===== src/rtl/antenna_select.sv =====
// antenna_select: accumulates per-antenna |h|^2 over a window of WIN_LEN SSR
// snapshots, scans the accumulators one per cycle for the strongest antenna,
// and hands the winner to the RF switch controller.
//
// Handshakes (both ports): a beat transfers on a rising edge where valid and
// ready are both 1. The producer holds data stable while valid is high and
// ready is low. ssr_ready depends only on state and rst_n, never on ssr_valid.
// sel_valid depends only on state, never on sel_ready.
module antenna_select #(
    parameter int DATA_WIDTH = 32,
    parameter int ANTENA_NUM = 4,
    parameter int WIN_LEN    = 16,
    parameter int ACC_WIDTH  = 2*DATA_WIDTH + $clog2(WIN_LEN) + 1,
    parameter int IDX_WIDTH  = $clog2(ANTENA_NUM)
) (
    input  logic                              clk,
    input  logic                              rst_n,
    input  logic                              ssr_valid,
    output logic                              ssr_ready,
    input  logic [2*ANTENA_NUM*DATA_WIDTH-1:0] ssr,
    output logic                              sel_valid,
    input  logic                              sel_ready,
    output logic [IDX_WIDTH-1:0]              sel_idx,
    output logic [ANTENA_NUM-1:0]             sel_onehot,
    output logic [ACC_WIDTH-1:0]              sel_power
);

    localparam int LANE_W = 2*DATA_WIDTH;
    localparam int CNT_W  = (WIN_LEN > 1) ? $clog2(WIN_LEN) : 1;

    // DONE is the single cycle that registers the scan winner onto the outputs.
    typedef enum logic [1:0] {ST_ACC, ST_SCAN, ST_DONE, ST_OUT} state_t;

    state_t                 state;
    state_t                 state_nxt;
    logic [ACC_WIDTH-1:0]   acc [ANTENA_NUM];
    logic [CNT_W-1:0]       cnt;
    logic [IDX_WIDTH-1:0]   k;
    logic [ACC_WIDTH-1:0]   best;
    logic [IDX_WIDTH-1:0]   best_idx;
    logic                   ssr_xfer;
    logic                   last_beat;
    logic                   last_k;

    assign ssr_xfer  = ssr_valid && ssr_ready;
    assign last_beat = (cnt == CNT_W'(WIN_LEN - 1));
    assign last_k    = (k == IDX_WIDTH'(ANTENA_NUM - 1));

    // State register.
    always_ff @(posedge clk) begin
        if (!rst_n) begin
            state <= ST_ACC;
        end else begin
            state <= state_nxt;
        end
    end

    // Next-state and handshake outputs.
    always_comb begin
        state_nxt = state;
        ssr_ready = 1'b0;
        sel_valid = 1'b0;
        case (state)
            ST_ACC: begin
                ssr_ready = rst_n;
                if (ssr_xfer && last_beat) begin
                    state_nxt = ST_SCAN;
                end
            end
            ST_SCAN: begin
                if (last_k) begin
                    state_nxt = ST_DONE;
                end
            end
            ST_DONE: begin
                state_nxt = ST_OUT;
            end
            ST_OUT: begin
                sel_valid = 1'b1;
                if (sel_ready) begin
                    state_nxt = ST_ACC;
                end
            end
            default: begin
                state_nxt = ST_ACC;
            end
        endcase
    end

    // Datapath: accumulate, sequential max scan, result registers.
    always_ff @(posedge clk) begin
        if (!rst_n) begin
            for (int i = 0; i < ANTENA_NUM; i++) begin
                acc[i] <= '0;
            end
            cnt        <= '0;
            k          <= '0;
            best       <= '0;
            best_idx   <= '0;
            sel_idx    <= '0;
            sel_onehot <= '0;
            sel_power  <= '0;
        end else begin
            case (state)
                ST_ACC: begin
                    k <= '0;
                    if (ssr_xfer) begin
                        for (int i = 0; i < ANTENA_NUM; i++) begin
                            acc[i] <= acc[i] + ACC_WIDTH'(ssr[i*LANE_W +: LANE_W]);
                        end
                        cnt <= last_beat ? '0 : cnt + 1'b1;
                    end
                end
                ST_SCAN: begin
                    // Strict greater-than keeps the lowest index on ties.
                    if (k == '0) begin
                        best     <= acc[0];
                        best_idx <= '0;
                    end else if (acc[k] > best) begin
                        best     <= acc[k];
                        best_idx <= k;
                    end
                    k <= last_k ? '0 : k + 1'b1;
                end
                ST_DONE: begin
                    sel_idx    <= best_idx;
                    sel_power  <= best;
                    sel_onehot <= ANTENA_NUM'(1) << best_idx;
                end
                ST_OUT: begin
                    if (sel_ready) begin
                        for (int i = 0; i < ANTENA_NUM; i++) begin
                            acc[i] <= '0;
                        end
                    end
                end
                default: begin
                    k <= '0;
                end
            endcase
        end
    end

endmodule


===== config.mk =====
export PLATFORM = ihp-sg13g2
export DESIGN_NAME = antenna_select
export DESIGN_NICKNAME = d
export VERILOG_FILES = /design/src/rtl/antenna_select.sv
export SDC_FILE = /design/constraint.sdc
export NUM_CORES = 2
export LEC_CHECK = 0
export ABC_AREA = 1
export BUFFER_PORTS_ARGS = -buffer_cell sg13g2_buf_2
export CAP_MARGIN = 20
export CORE_MARGIN = 25
export CORE_UTILIZATION = 56
export CTS_BUF_LIST = sg13g2_buf_2 sg13g2_buf_4 sg13g2_buf_8
export DETAILED_ROUTE_END_ITERATION = 8
export PLACE_DENSITY = 0.8
export SYNTH_ARGS = -nofsm -noshare
export SYNTH_HDL_FRONTEND = slang
export SYNTH_SLANG_ARGS = --single-unit
export TNS_END_PERCENT = 50

===== constraint.sdc =====
create_clock -name clk -period 3.4 [get_ports clk]
set_input_delay 0.68 -clock clk [delete_from_list [all_inputs] [get_ports clk]]
set_output_delay 0.68 -clock clk [all_outputs]
set_load 0.05 [all_outputs]

==> flow_summary.yaml <==
clock_tree:
  cts_buffers: 64
  insertion_delay_ps: 340
  clkTransAtPathRegs_ps: 40
  ctsHoldBuffers: 0
  clockBufferDepth: 3
  clkSinkCount: 432
  cts_tree: "built"
  cts_root_buffer: "buf_8"
  htreeDepth: 3
route:
  wl_mm: 160
  routed_via_density: 5.82
  post_drt_wl_per_cell_um: 23.8
  drc: 0
  vias: 39100
  first_pass_iters: 5
  drt_iter0_markers: 2950
  ant_nets: 0
sta:
  fmax_mhz: 289
  finalSetupViolations: 1
  fin_setup_tns_ps: -64.5
  slew_viol_final: 0
  rsz0062_at_grt: "yes"
  skew_ps: 19.0
  relSlewSlack_pct: 78.1
  worstMarginPinSlew_ps: 548
  final.period_utilization_pct: 102
  drv_fanout: 0
  min_period_ps: 3460
  finalHoldViolCount: 0
  whs_ps: 293
  finalWorstSetupSlack_ps: -64.5
power:
  power.density_mw_per_mm2: 193
  vdd_drop_max_v: 0.0129
  finalPower_w: 0.0143
  power.leakage_nw: 2600
layout:
  nNetsFinal: 6980
  n_antenna_cell: 0
  fin_area_mm2: 0.0744
  fillers: 6174
  syn2layout_area_growth_pct: 18.8
  drive_above_1_share_pct: 12.4
synthesis:
  synth_most_common_cell: "nand2_1"
  netlist_top_cells_count: "893 x nand2_1, 794 x inv_1, 781 x a21oi_1"
  ys_ff_latch: 432
  syn_inst: 5453
  synth.top_cell.area_share_pct: 33.8
  ys.flop_type: "dfrbpq_1"
  ys_seq_area_share_pct: 33.8
  yosys_warnings: 1
  synth_area_leader_cell: "dfrbpq_1"
  synth_area_leaders: "dfrbpq_1 34%, a21oi_1 11%, nand2_1 10%"
  synth_cell_types: 38
  netlist_area_mm2: 0.0627
  avgSynthCellArea_um2: 11.5
global_route:
  grt_pass1_vias: 35900
  grt_overflow: 0
  grt_max_degree: 9
  grt_usage_pct: 13.5
  antenna_found_initial: 0
  grt_pass1_wl_mm: 238
setup_path:
  startpoint_type: "input port"
  slowest_stage: "nand3b_1"
  crit_required_ps: 3620
  crit_fanout: 3
  critPathKind: "in2reg"
  slowest_delay_ps: 120
  cpMostUsedCell: "buf_1"
  reg2reg_depth: 41
  cp.arrival_ps: 3680
  end_kind: "register"
  r2r_slack_ps: 20
floorplan:
  std_cell_rows: 88
  pin_count: 337
  tapCellCount: 0
  die_area_mm2: 0.148
  initial_core_util_pct: 56.4
  die_y_um: 385
  die_w_um: 385
  core-area_mm2: 0.111
outcome:
  violations: "negative setup slack"
  outcome: "finished, violations left"
placed_design:
  postPlaceCellArea_mm2: 0.0714
  dp_hpwl_mm: 134
  place.gp.congestion: 0.564
  io_buffers: 336
job:
  cap_violations: 0
hold_path:
  holdPathStages: 2
  hold_path_class: "reg2reg"
[cell type report]
| class | instances | area [µm²] | share of cell area (%) |
|---|---|---|---|
| Clock inverter | 5 | 32.7 | 0.0439 |
| Timing Repair Buffer | 1004 | 8980 | 12.1 |
| Inverter | 818 | 4530 | 6.08 |
| Multi-Input combinational cell | 3968 | 35100 | 47.1 |
| Sequential cell | 432 | 21200 | 28.4 |
| Tie cell | 432 | 3140 | 4.21 |
| Clock buffer | 65 | 1530 | 2.06 |
[sequential cells by signal (all words and copies together) (netlist names), named ones only]
register,flops
best,69
acc,276
state,2
best_idx,2
sel_onehot,4
cnt,4
sel_idx,2
sel_power,69
k,2
[cell families after synthesis]
logic type / share of synthesized area, %
AOI/OAI and AO/OA: 23.8
xor gates and xnor gates: 2.29
buffers and inverters: 11.2
DFF: 33.8
other: 0.0116
and+or+nand+nor: 28.9
[worst paths after layout]
kind / start / end
worst max-delay path: ssr[64] / acc[1][10]
worst min register to register: acc[1][68] / acc[1][68]
worst min-delay path: acc[1][68] / acc[1][68]
worst max register to register: acc[1][1] / acc[1][10]
[report_power, final]
part / switching, W / total, W / internal [W]
registers: 0.000307 / 0.00781 / 0.00751
logic: 0.00231 / 0.00374 / 0.00142
clock network: 0.00137 / 0.00279 / 0.00141
total: 0.00400 / 0.0143 / 0.0103
[critical path: cells and delay by family]
| kind | cells | cell delay (ps) |
|---|---|---|
| AOI/OAI and AO/OA | 1 | 60 |
| xor gates and xnor gates | 1 | 100 |
| buffers and inverters | 29 | 2040 |
| and+or+nand+nor | 11 | 790 |
[timing repair]
action / in CTS / in global routing
gates resized for setup: 6 / 208
setup endpoints to repair: 30 / 131
setup buffers: 0 / 55
pin swaps: 1 / 60
[routing by layer]
layer | wire length [µm] | vias to the layer above | track usage (%)
Metal4 | 14400 | 30 | 0.615
Metal5 | 522 | - | 0.103
Metal3 | 61900 | 1790 | 19.2
Metal2 | 83000 | 17300 | 35.8
Metal1 | - | 20000 | -
[stage by stage]
| step | util [%] | setup slack, ps | cells |
|---|---|---|---|
| global route | 67.0 | -194 | 6724 |
| floorplan | - | 16.1 | 5884 |
| global placement | 64.3 | -205 | 6599 |
| finish | 67.0 | -64.5 | 6724 |
| detailed placement | 64.3 | -314 | 6600 |
| CTS | 65.7 | 6.21 | 6670 |
[cell usage in the layout, fill, tap and decap left out, types with 12 or more instances in the layout]
cell      instances
dfrbpq_1        431
nand2_1         765
nor2_1          730
buf_8           107
nand3b_1         29
inv_2            24
a21oi_1         770
nor2b_1         150
nand2b_1         56
xor2_1           12
and2_1           43
a221oi_1         21
buf_1           567
xnor2_1          87
tiehi           432
a22oi_1          53
nor3_1           34
o21ai_1         683
inv_1           794
a21o_1           57
nand2b_2         12
nand4_1          12
a21oi_2          13
nand3_1         150
nand2_2         259
buf_2           381
Note: power is estimated with default switching activity, not from simulation.
